[src/rtl/mem_arb_pkg.sv]
// mem_arb_pkg
//   Shared types and widths for the memory port arbiter.
//   owner_t    : which requester owns the read data returning next cycle
//   STAT_W     : width of the optional statistics counters
//   MEM_DATA_W : memory word width
//   MEM_BE_W   : byte-enable width
package mem_arb_pkg;

    typedef enum logic [1:0] {
        OWNER_NONE = 2'd0,
        OWNER_IF   = 2'd1,
        OWNER_LS   = 2'd2
    } owner_t;

    localparam int STAT_W     = 32;
    localparam int MEM_DATA_W = 32;
    localparam int MEM_BE_W   = 4;

endpackage

[src/rtl/mem_arb_sat_counter.sv]
// mem_arb_sat_counter
//   Saturating event counter. It holds at all-ones instead of wrapping.
//   clk : clock
//   rst : synchronous active-high reset, clears the count
//   inc : count one event this cycle
//   cnt : current count (STAT_W bits)
module mem_arb_sat_counter
    import mem_arb_pkg::*;
(
    input  logic              clk,
    input  logic              rst,
    input  logic              inc,
    output logic [STAT_W-1:0] cnt
);

    always_ff @(posedge clk) begin
        if (rst) begin
            cnt <= '0;
        end else if (inc && (cnt != '1)) begin
            cnt <= cnt + STAT_W'(1);
        end
    end

endmodule

[src/rtl/mem_port_arbiter.sv]
// mem_port_arbiter
//   Shares one synchronous single-ported memory between instruction fetch
//   and the load/store unit. LSU has priority. A fetch request that has
//   lost STARVE_MAX consecutive cycles wins the next one. Read data comes
//   back one cycle after the grant and is steered by a registered owner tag.
//
//   Ports
//     clk, rst                       clock, synchronous active-high reset
//     if_req/if_addr                 fetch read request
//     if_gnt/if_rvalid/if_rdata      fetch grant and read response
//     ls_req/ls_we/ls_be/ls_addr/ls_wdata   LSU request
//     ls_gnt/ls_rvalid/ls_rdata      LSU grant and read response
//     mem_en/mem_we/mem_be/mem_addr/mem_wdata  memory command
//     mem_rdata                      memory read data (one cycle latency)
//
//   Build option MEM_ARB_STATS_EN adds the saturating counters
//   stat_if_grants, stat_ls_grants and stat_conflicts.
module mem_port_arbiter
    import mem_arb_pkg::*;
#(
    parameter int ADDR_W     = 16,
    parameter int STARVE_MAX = 4
) (
    input  logic                  clk,
    input  logic                  rst,

    input  logic                  if_req,
    input  logic [ADDR_W-1:0]     if_addr,
    output logic                  if_gnt,
    output logic                  if_rvalid,
    output logic [MEM_DATA_W-1:0] if_rdata,

    input  logic                  ls_req,
    input  logic                  ls_we,
    input  logic [MEM_BE_W-1:0]   ls_be,
    input  logic [ADDR_W-1:0]     ls_addr,
    input  logic [MEM_DATA_W-1:0] ls_wdata,
    output logic                  ls_gnt,
    output logic                  ls_rvalid,
    output logic [MEM_DATA_W-1:0] ls_rdata,

    output logic                  mem_en,
    output logic                  mem_we,
    output logic [MEM_BE_W-1:0]   mem_be,
    output logic [ADDR_W-1:0]     mem_addr,
    output logic [MEM_DATA_W-1:0] mem_wdata,
    input  logic [MEM_DATA_W-1:0] mem_rdata
`ifdef MEM_ARB_STATS_EN
    ,
    output logic [STAT_W-1:0]     stat_if_grants,
    output logic [STAT_W-1:0]     stat_ls_grants,
    output logic [STAT_W-1:0]     stat_conflicts
`endif
);

    localparam int               CNT_W      = $clog2(STARVE_MAX + 1);
    localparam logic [CNT_W-1:0] STARVE_LIM = CNT_W'(STARVE_MAX);

    logic [CNT_W-1:0] starve_cnt;
    owner_t           resp_owner;
    logic             if_win;
    logic             ls_win;

    // Grants are forced low during reset so nothing reaches memory.
    always_comb begin
        if_win = !rst && if_req && (!ls_req || (starve_cnt == STARVE_LIM));
        ls_win = !rst && ls_req && !if_win;
    end

    assign if_gnt    = if_win;
    assign ls_gnt    = ls_win;

    assign mem_en    = if_win | ls_win;
    assign mem_we    = ls_win & ls_we;
    assign mem_be    = ls_win ? ls_be : '0;
    assign mem_addr  = if_win ? if_addr : ls_addr;
    assign mem_wdata = ls_wdata;

    // Fetch can only be denied while the counter is below the limit, so the
    // increment never runs past STARVE_MAX.
    always_ff @(posedge clk) begin
        if (rst) begin
            starve_cnt <= '0;
            resp_owner <= OWNER_NONE;
        end else begin
            if (if_req && !if_win) begin
                starve_cnt <= starve_cnt + CNT_W'(1);
            end else begin
                starve_cnt <= '0;
            end

            if (if_win) begin
                resp_owner <= OWNER_IF;
            end else if (ls_win && !ls_we) begin
                resp_owner <= OWNER_LS;
            end else begin
                resp_owner <= OWNER_NONE;
            end
        end
    end

    // Gating with rst drops a read that was granted just before reset.
    assign if_rvalid = !rst && (resp_owner == OWNER_IF);
    assign ls_rvalid = !rst && (resp_owner == OWNER_LS);
    assign if_rdata  = mem_rdata;
    assign ls_rdata  = mem_rdata;

`ifdef MEM_ARB_STATS_EN
    mem_arb_sat_counter u_stat_if (
        .clk (clk),
        .rst (rst),
        .inc (if_win),
        .cnt (stat_if_grants)
    );

    mem_arb_sat_counter u_stat_ls (
        .clk (clk),
        .rst (rst),
        .inc (ls_win),
        .cnt (stat_ls_grants)
    );

    mem_arb_sat_counter u_stat_conf (
        .clk (clk),
        .rst (rst),
        .inc (if_req && ls_req),
        .cnt (stat_conflicts)
    );
`endif

endmodule

[config.mk]
export PLATFORM = asap7
export DESIGN_NAME = mem_port_arbiter
export DESIGN_NICKNAME = d
export VERILOG_FILES = /design/src/rtl/mem_arb_pkg.sv /design/src/rtl/mem_arb_sat_counter.sv /design/src/rtl/mem_port_arbiter.sv
export SDC_FILE = /design/constraint.sdc
export NUM_CORES = 1
export LEC_CHECK = 0
export BUFFER_PORTS_ARGS = -buffer_cell BUFx2_ASAP7_75t_R
export CORE_MARGIN = 1
export CORE_UTILIZATION = 34
export CORNER = BC
export CTS_BUF_LIST = BUFx8_ASAP7_75t_R
export DETAILED_ROUTE_END_ITERATION = 10
export GPL_TIMING_DRIVEN = 0
export PLACE_DENSITY = 0.87
export SLEW_MARGIN = 20
export SYNTH_ARGS = -nofsm -noshare
export SYNTH_HDL_FRONTEND = slang
export SYNTH_SLANG_ARGS = --single-unit
[constraint.sdc]
# times in ps, capacitances in fF
create_clock -name clk -period 190 [get_ports clk]
set_input_delay 9.5 -clock clk [delete_from_list [all_inputs] [get_ports clk]]
set_output_delay 9.5 -clock clk [all_outputs]
set_load 2 [all_outputs]
==> flow_results.xml, run 1 <==
<?xml version="1.0" encoding="UTF-8"?>
<metrics>
  <group name="place">
    <metric name="preCtsSetupSlack" unit="ps">30.4</metric>
    <metric name="io_buffers" unit="">162</metric>
    <metric name="hpwl" unit="µm">660</metric>
    <metric name="globalplace.congestion" unit="">0.547</metric>
    <metric name="place_area" unit="µm²">32.4</metric>
  </group>
  <group name="final_layout">
    <metric name="layout.cell_area.non_filler" unit="µm²">33.6</metric>
    <metric name="antenna-diode-count" unit="">0</metric>
    <metric name="layout_commonest_cell" unit="">BUFx2</metric>
    <metric name="post_route_cells_drive_above_1_share" unit="%">89.9</metric>
    <metric name="area_growth" unit="%">76.4</metric>
    <metric name="postLayoutCoreUtil" unit="%">61.8</metric>
    <metric name="layout.cells.most_common_list" unit="">265 x BUFx2, 27 x AND3x1, 19 x AND2x2</metric>
    <metric name="num-nets-final" unit="">484</metric>
  </group>
  <group name="sta">
    <metric name="finalClockSkew" unit="ps">0.0839</metric>
    <metric name="period_minus_slack" unit="ps">186</metric>
    <metric name="maxSlewViolCount" unit="">0</metric>
    <metric name="finalWorstSetupSlack" unit="ps">3.97</metric>
    <metric name="final-setup-viol-count" unit="">0</metric>
    <metric name="timing.hold.ws" unit="ps">5.40</metric>
    <metric name="max_clock_freq" unit="MHz">5380</metric>
    <metric name="timing.slew.headroom" unit="%">90.1</metric>
    <metric name="hold_violations" unit="">0</metric>
    <metric name="timing_worst_slew_pin_value" unit="ps">31.6</metric>
    <metric name="finalCritPeriodShare" unit="%">97.9</metric>
  </group>
  <group name="clock_network">
    <metric name="cts_inserted_buffers" unit="">3</metric>
    <metric name="tritoncts" unit="">built</metric>
    <metric name="cts_root_buf" unit="">BUFx8</metric>
    <metric name="clock-sinks" unit="">5</metric>
    <metric name="worstSkewPairLatency" unit="ps">31</metric>
    <metric name="clk_slew_on_worst_s_h_paths" unit="ps">7</metric>
    <metric name="htree_num_levels" unit="">1</metric>
    <metric name="largest_buffer_count_on_any_clock_path" unit="">2</metric>
  </group>
  <group name="critical_path">
    <metric name="worstPathMaxFanout" unit="">10</metric>
    <metric name="critical-path-slowest-cell" unit="">DFFHQNx1</metric>
    <metric name="crit_required" unit="ps">181</metric>
    <metric name="critPathLaunchType" unit="">register</metric>
    <metric name="worst_path_dominant_cell_family" unit="">compound AO/OA/AOI/OAI gates</metric>
    <metric name="critical_path.endpoint_type" unit="">primary output</metric>
    <metric name="crit_chain" unit="">INVx1 &gt; AO31x2 &gt; BUFx3 &gt; AO221x2 &gt; BUFx2</metric>
    <metric name="critical_path_buf_inv_count" unit="">3</metric>
    <metric name="path_class" unit="">register to primary output</metric>
    <metric name="critical_path.max_stage_delay" unit="ps">40</metric>
    <metric name="worst_ep_arrival_time" unit="ps">177</metric>
  </group>
  <group name="route">
    <metric name="drt.antenna.violating_nets" unit="">0</metric>
    <metric name="drc_errors" unit="">0</metric>
    <metric name="drt_pass1_iterations" unit="">4</metric>
    <metric name="drt_iter0_drc" unit="">49</metric>
    <metric name="route.detailed.wl_per_inst" unit="µm">1.69</metric>
    <metric name="routed-via-count" unit="">2422</metric>
    <metric name="via_per_inst" unit="">5.61</metric>
    <metric name="wire_length_reported_by_the_detailed_router" unit="µm">731</metric>
  </group>
  <group name="power_and_ir_drop">
    <metric name="cellLeakagePower" unit="nW">20.9</metric>
    <metric name="peakVddDrop" unit="µV">3950</metric>
    <metric name="power_density" unit="nW/µm²">10500</metric>
  </group>
  <group name="synthesis">
    <metric name="synthesis.yosys.warnings" unit="">1</metric>
    <metric name="ys_seq_elements" unit="">5</metric>
    <metric name="distinct_cell_type_count_of_the_synthesized_netlist" unit="">17</metric>
    <metric name="syn_avg_cell_area" unit="µm²">0.0924</metric>
    <metric name="post_synth_inst_count" unit="">206</metric>
    <metric name="synth.cell_area" unit="µm²">19.0</metric>
    <metric name="synth-seq-area-share" unit="%">7.66</metric>
    <metric name="synth_fp_nets" unit="">311</metric>
  </group>
  <group name="floorplanning">
    <metric name="top_level_ports" unit="">227</metric>
    <metric name="fp.dieH" unit="µm">9.48</metric>
    <metric name="die_w" unit="µm">9.48</metric>
    <metric name="core" unit="µm²">54.3</metric>
    <metric name="rows" unit="">27</metric>
    <metric name="initial_core_util" unit="%">35.0</metric>
    <metric name="die-area" unit="µm²">89.9</metric>
  </group>
  <group name="global_routing">
    <metric name="wire_length_of_the_first_global_routing_pass" unit="mm">1.05</metric>
    <metric name="grt_start_max_net_pins" unit="">11</metric>
    <metric name="grt.overflow.total" unit="">0</metric>
    <metric name="grt_pass1_vias" unit="">2503</metric>
    <metric name="track_usage" unit="%">9.12</metric>
  </group>
  <group name="min_path">
    <metric name="hold_path_class" unit="">input port to register</metric>
  </group>
  <group name="run_status">
    <metric name="result_of_the_run" unit="">completed</metric>
  </group>
  <group name="run">
    <metric name="cap_viol_max_count" unit="">0</metric>
  </group>
</metrics>
## sequential cells by signal, summed over array words and instances, names as in the netlist
| name | flops |
|---|---|
| starve_cnt | 3 |
| resp_owner | 2 |
## worst reg2reg max path, delay by kind of cell, from the launching register on
kind            cells  stage delay [ps]
flops               1               40
simple gates        1               21
buf+inv             2               37
compound gates      1               25
## cell usage after synthesis
master	count	area share, %
INVx2	3	0.92
BUFx2	102	39
OA211x2	2	1.2
AO221x2	16	13
OR4x2	1	0.61
AND2x2	19	8.7
OR3x2	1	0.54
BUFx3	3	1.4
BUFx6f	1	0.77
AND3x1	27	12
AO31x2	1	1.2
DFFHQNx1	5	7.7
INVx1	5	1.1
XOR2x2	1	0.84
OA21x2	17	9.1
INVx3	1	0.38
AO21x1	1	0.46
## layer usage
| metal | wire length, µm | up-vias | track usage [%] |
|---|---|---|---|
| M7 | 0 | - | 0 |
| M6 | 0 | 0 | 0 |
| M5 | 84 | 2 | 5.47 |
| M4 | 175 | 103 | 9.69 |
| M3 | 280 | 280 | 16.5 |
| M2 | 190 | 1089 | 13.8 |
| M1 | - | 948 | - |
## path summary, 6_finish.rpt
path	start	to	slack [ps]	cells after the start
worst max-delay path	starve_cnt[2]	mem_addr[12]	4	5
worst min-delay path	ls_we	resp_owner[1]	5	4
worst max register to register	starve_cnt[2]	resp_owner[0]	58	4
worst min register to register	starve_cnt[1]	starve_cnt[0]	67	2
## cells by family after synthesis
kind of cell / count (synthesis) / share of synthesized area [%]
AOI/OAI and AO/OA: 37 / 25.5
xor gates and xnor gates: 1 / 0.843
buffers and inverters: 115 / 43.7
DFF: 5 / 7.66
and+or+nand+nor: 48 / 22.3
## stage by stage
step                      power [mW]  cells  setup TNS (ps)
after floorplan                0.173    206               0
after global placement         0.261    422               0
after detailed placement       0.263    422               0
after CTS                      0.355    430               0
after global routing           0.364    432           -1.66
final                          0.353    432               0
## what timing repair did
action	in CTS	in global routing
endpoints found under the setup margin	10	9
hold buffers	1	0
hold endpoints to repair	1	0
resized for setup	1	0
cloned	0	0
setup buffers	3	2
pin swaps	1	2
## where the power goes
part	leakage, nW	total (mW)	switching, mW	internal, mW
sequential	0.861	0.0424	0.00108	0.0413
combinational	19.6	0.219	0.0878	0.131
clock	0.473	0.0917	0.0195	0.0721
## layout make-up
cell class / count / area [µm²]
Buffer: 106 / 7.84
Clock buffer: 3 / 0.525
Clock inverter: 1 / 0.0437
Fill cell: 331 / 20.8
Inverter: 9 / 0.467
Multi-Input combinational cell: 86 / 9.26
Sequential cell: 5 / 1.47
Tap cell: 54 / 1.57
Timing Repair Buffer: 168 / 12.4
(Power assumes the default switching activity.)
==> run 2, diff against run 1 <==
- ABC_CLOCK_PERIOD_IN_PS: default -> 190
- CORE_UTILIZATION: 34 -> 35
- PLACE_DENSITY: 0.87 -> 0.89
==> run 2 against run 1 <==
Cell area increased by 0.35%. Combinational power barely moved. Die area down 2.2%. Critical path depth is the same. Clock-buffer cell count stayed put. First-iteration DRC count is 22% higher. Hold slack improved by 1.1 ps. Sequential cell count did not move. Sequential power is essentially flat. Largest cell class unchanged.
==> flow_results.xml, run 2 (synthesized netlist as in run 1, its figures left out) <==
<?xml version="1.0" encoding="UTF-8"?>
<metrics>
  <group name="run_status">
    <metric name="result_of_the_run" unit="">completed</metric>
  </group>
  <group name="clock_network">
    <metric name="clk_slew_on_worst_s_h_paths" unit="ps">7</metric>
    <metric name="htree_num_levels" unit="">1</metric>
    <metric name="cts_root_buf" unit="">BUFx8</metric>
    <metric name="largest_buffer_count_on_any_clock_path" unit="">2</metric>
    <metric name="clock-sinks" unit="">5</metric>
    <metric name="worstSkewPairLatency" unit="ps">31</metric>
    <metric name="cts_inserted_buffers" unit="">3</metric>
    <metric name="tritoncts" unit="">built</metric>
  </group>
  <group name="final_layout">
    <metric name="post_route_cells_drive_above_1_share" unit="%">90.0</metric>
    <metric name="area_growth" unit="%">77.0</metric>
    <metric name="registers.top_by_ff_count" unit="">starve_cnt</metric>
    <metric name="register_area" unit="µm²">1.47</metric>
    <metric name="layout.cell_area.non_filler" unit="µm²">33.7</metric>
    <metric name="layout.cells.most_common_list" unit="">265 x BUFx2, 27 x AND3x1, 19 x AND2x2</metric>
    <metric name="footprint_of_the_multi_input_gates" unit="µm²">9.26</metric>
    <metric name="number_of_flip_flops_in_the_largest_register" unit="">3</metric>
    <metric name="largest_registers" unit="">starve_cnt x3, resp_owner x2</metric>
    <metric name="layout_commonest_cell" unit="">BUFx2</metric>
    <metric name="num-nets-final" unit="">486</metric>
    <metric name="antenna-diode-count" unit="">0</metric>
    <metric name="filler_cell_count" unit="">333</metric>
  </group>
  <group name="floorplanning">
    <metric name="die_w" unit="µm">9.37</metric>
    <metric name="initial_core_util" unit="%">35.5</metric>
    <metric name="top_level_ports" unit="">227</metric>
    <metric name="fp.dieH" unit="µm">9.37</metric>
    <metric name="core" unit="µm²">53.5</metric>
    <metric name="rows" unit="">27</metric>
    <metric name="die-area" unit="µm²">87.9</metric>
  </group>
  <group name="critical_path">
    <metric name="ff2ff_setup_slack" unit="ps">59</metric>
    <metric name="critPathLaunchType" unit="">register</metric>
    <metric name="crit-reg2reg-capture" unit="">resp_owner[0]</metric>
    <metric name="worstPathMaxFanout" unit="">10</metric>
    <metric name="worstReg2RegStart" unit="">starve_cnt[2]</metric>
    <metric name="worst_ep_arrival_time" unit="ps">176</metric>
    <metric name="crit_required" unit="ps">181</metric>
    <metric name="path_class" unit="">register to primary output</metric>
    <metric name="critical_path.endpoint_type" unit="">primary output</metric>
    <metric name="r2r_worst_path_depth" unit="">4</metric>
  </group>
  <group name="sta">
    <metric name="timing.hold.ws" unit="ps">6.49</metric>
    <metric name="maxSlewViolCount" unit="">0</metric>
    <metric name="finalWorstSetupSlack" unit="ps">4.10</metric>
    <metric name="timing.slew.headroom" unit="%">89.8</metric>
    <metric name="period_minus_slack" unit="ps">186</metric>
    <metric name="hold_violations" unit="">0</metric>
    <metric name="max_clock_freq" unit="MHz">5380</metric>
    <metric name="final-setup-viol-count" unit="">0</metric>
    <metric name="finalClockSkew" unit="ps">0.445</metric>
    <metric name="timing_worst_slew_pin_value" unit="ps">32.6</metric>
    <metric name="finalCritPeriodShare" unit="%">97.8</metric>
  </group>
  <group name="power_and_ir_drop">
    <metric name="power_density" unit="nW/µm²">10500</metric>
    <metric name="cellLeakagePower" unit="nW">20.9</metric>
    <metric name="total_power" unit="µW">354</metric>
    <metric name="peakVddDrop" unit="µV">3330</metric>
  </group>
  <group name="place">
    <metric name="globalplace.congestion" unit="">0.586</metric>
    <metric name="preCtsSetupSlack" unit="ps">29.3</metric>
    <metric name="place_area" unit="µm²">32.4</metric>
    <metric name="hpwl" unit="µm">658</metric>
    <metric name="io_buffers" unit="">162</metric>
  </group>
  <group name="route">
    <metric name="detailroute.wirelength.m4" unit="µm">167</metric>
    <metric name="wl_m3" unit="µm">281</metric>
    <metric name="m2_length" unit="µm">187</metric>
    <metric name="drt_iter0_drc" unit="">60</metric>
    <metric name="via_per_inst" unit="">5.62</metric>
    <metric name="routed-via-count" unit="">2438</metric>
    <metric name="topRoutingLayerUsed" unit="">M5</metric>
    <metric name="drt_pass1_iterations" unit="">3</metric>
    <metric name="route.detailed.wl_per_inst" unit="µm">1.68</metric>
    <metric name="wire_length_reported_by_the_detailed_router" unit="µm">729</metric>
    <metric name="drc_errors" unit="">0</metric>
    <metric name="drt.antenna.violating_nets" unit="">0</metric>
  </group>
  <group name="min_path">
    <metric name="min_delay_worst_endpoint" unit="">resp_owner[1]</metric>
    <metric name="hold-path-cell-count" unit="">4</metric>
    <metric name="hold_path_class" unit="">input port to register</metric>
    <metric name="hold_start" unit="">ls_we</metric>
  </group>
  <group name="global_routing">
    <metric name="grt_start_max_net_pins" unit="">11</metric>
    <metric name="wire_length_of_the_first_global_routing_pass" unit="mm">1.08</metric>
    <metric name="grt.overflow.total" unit="">0</metric>
    <metric name="track_usage" unit="%">9.46</metric>
    <metric name="grt_pass1_vias" unit="">2492</metric>
  </group>
  <group name="run">
    <metric name="cap_viol_max_count" unit="">0</metric>
  </group>
</metrics>
run 2: changes by cell type in the layout (fill, tap and decap cells not counted):
cell and delta:
BUFx3 +3, BUFx6f -1
run 2: power breakdown:
part | internal, mW | switching, mW
logic | 0.132 | 0.0881
registers | 0.0413 | 0.00108
clock network | 0.0721 | 0.0194
total | 0.245 | 0.109
run 2: cell type report:
type / count / share of cell area, %
buffer: 106 / 23.3
clock buffer: 3 / 1.56
sequential: 5 / 4.37
inverter: 9 / 1.39
clock inverter: 1 / 0.130
multi-input combinational: 86 / 27.5
tap: 54 / 4.68
timing repair buffer: 170 / 37.1
run 2: critical path: stages (launching register included):
cell,delay [ps]
DFFHQNx1,46
INVx2,10
OR3x2,29
BUFx6f,17
AO221x2,24
BUFx2,16
run 2: how the worst max path moves through the flow:
| stage | slack [ps] | depth (start not counted) | end | start |
|---|---|---|---|---|
| 2_1_floorplan | 52 | 4 | mem_addr[10] | starve_cnt[0] |
| 3_3_place_gp | 31 | 5 | mem_addr[6] | starve_cnt[2] |
| 3_5_place_dp | 29 | 5 | mem_addr[6] | starve_cnt[2] |
| 4_1_cts | 2 | 5 | mem_addr[6] | starve_cnt[2] |
| 5_1_grt | -0.6 | 5 | mem_addr[9] | starve_cnt[1] |
| 6_report | 4 | 5 | mem_addr[7] | starve_cnt[1] |
run 2: routing by layer:
metal	up-vias	global-route usage, %
M7	-	0
M6	0	0
M5	0	6.62
M4	113	9.57
M3	296	16.4
M2	1077	14.9
M1	952	-
run 2: what timing repair did:
item,4_1_cts,5_1_grt
endpoints found under the hold margin,1,0
setup buffers,2,5
hold buffers,1,0
resized for setup,1,0
endpoints found under the setup margin,10,10
pin swaps,1,2
run 2: through the flow:
stage                     cells  utilization [%]  setup TNS (ps)
after floorplan             206                -               0
after global placement      422             60.5               0
after detailed placement    422             60.5               0
after CTS                   429             62.1               0
after global routing        434             62.9           -2.48
final                       434             62.9               0
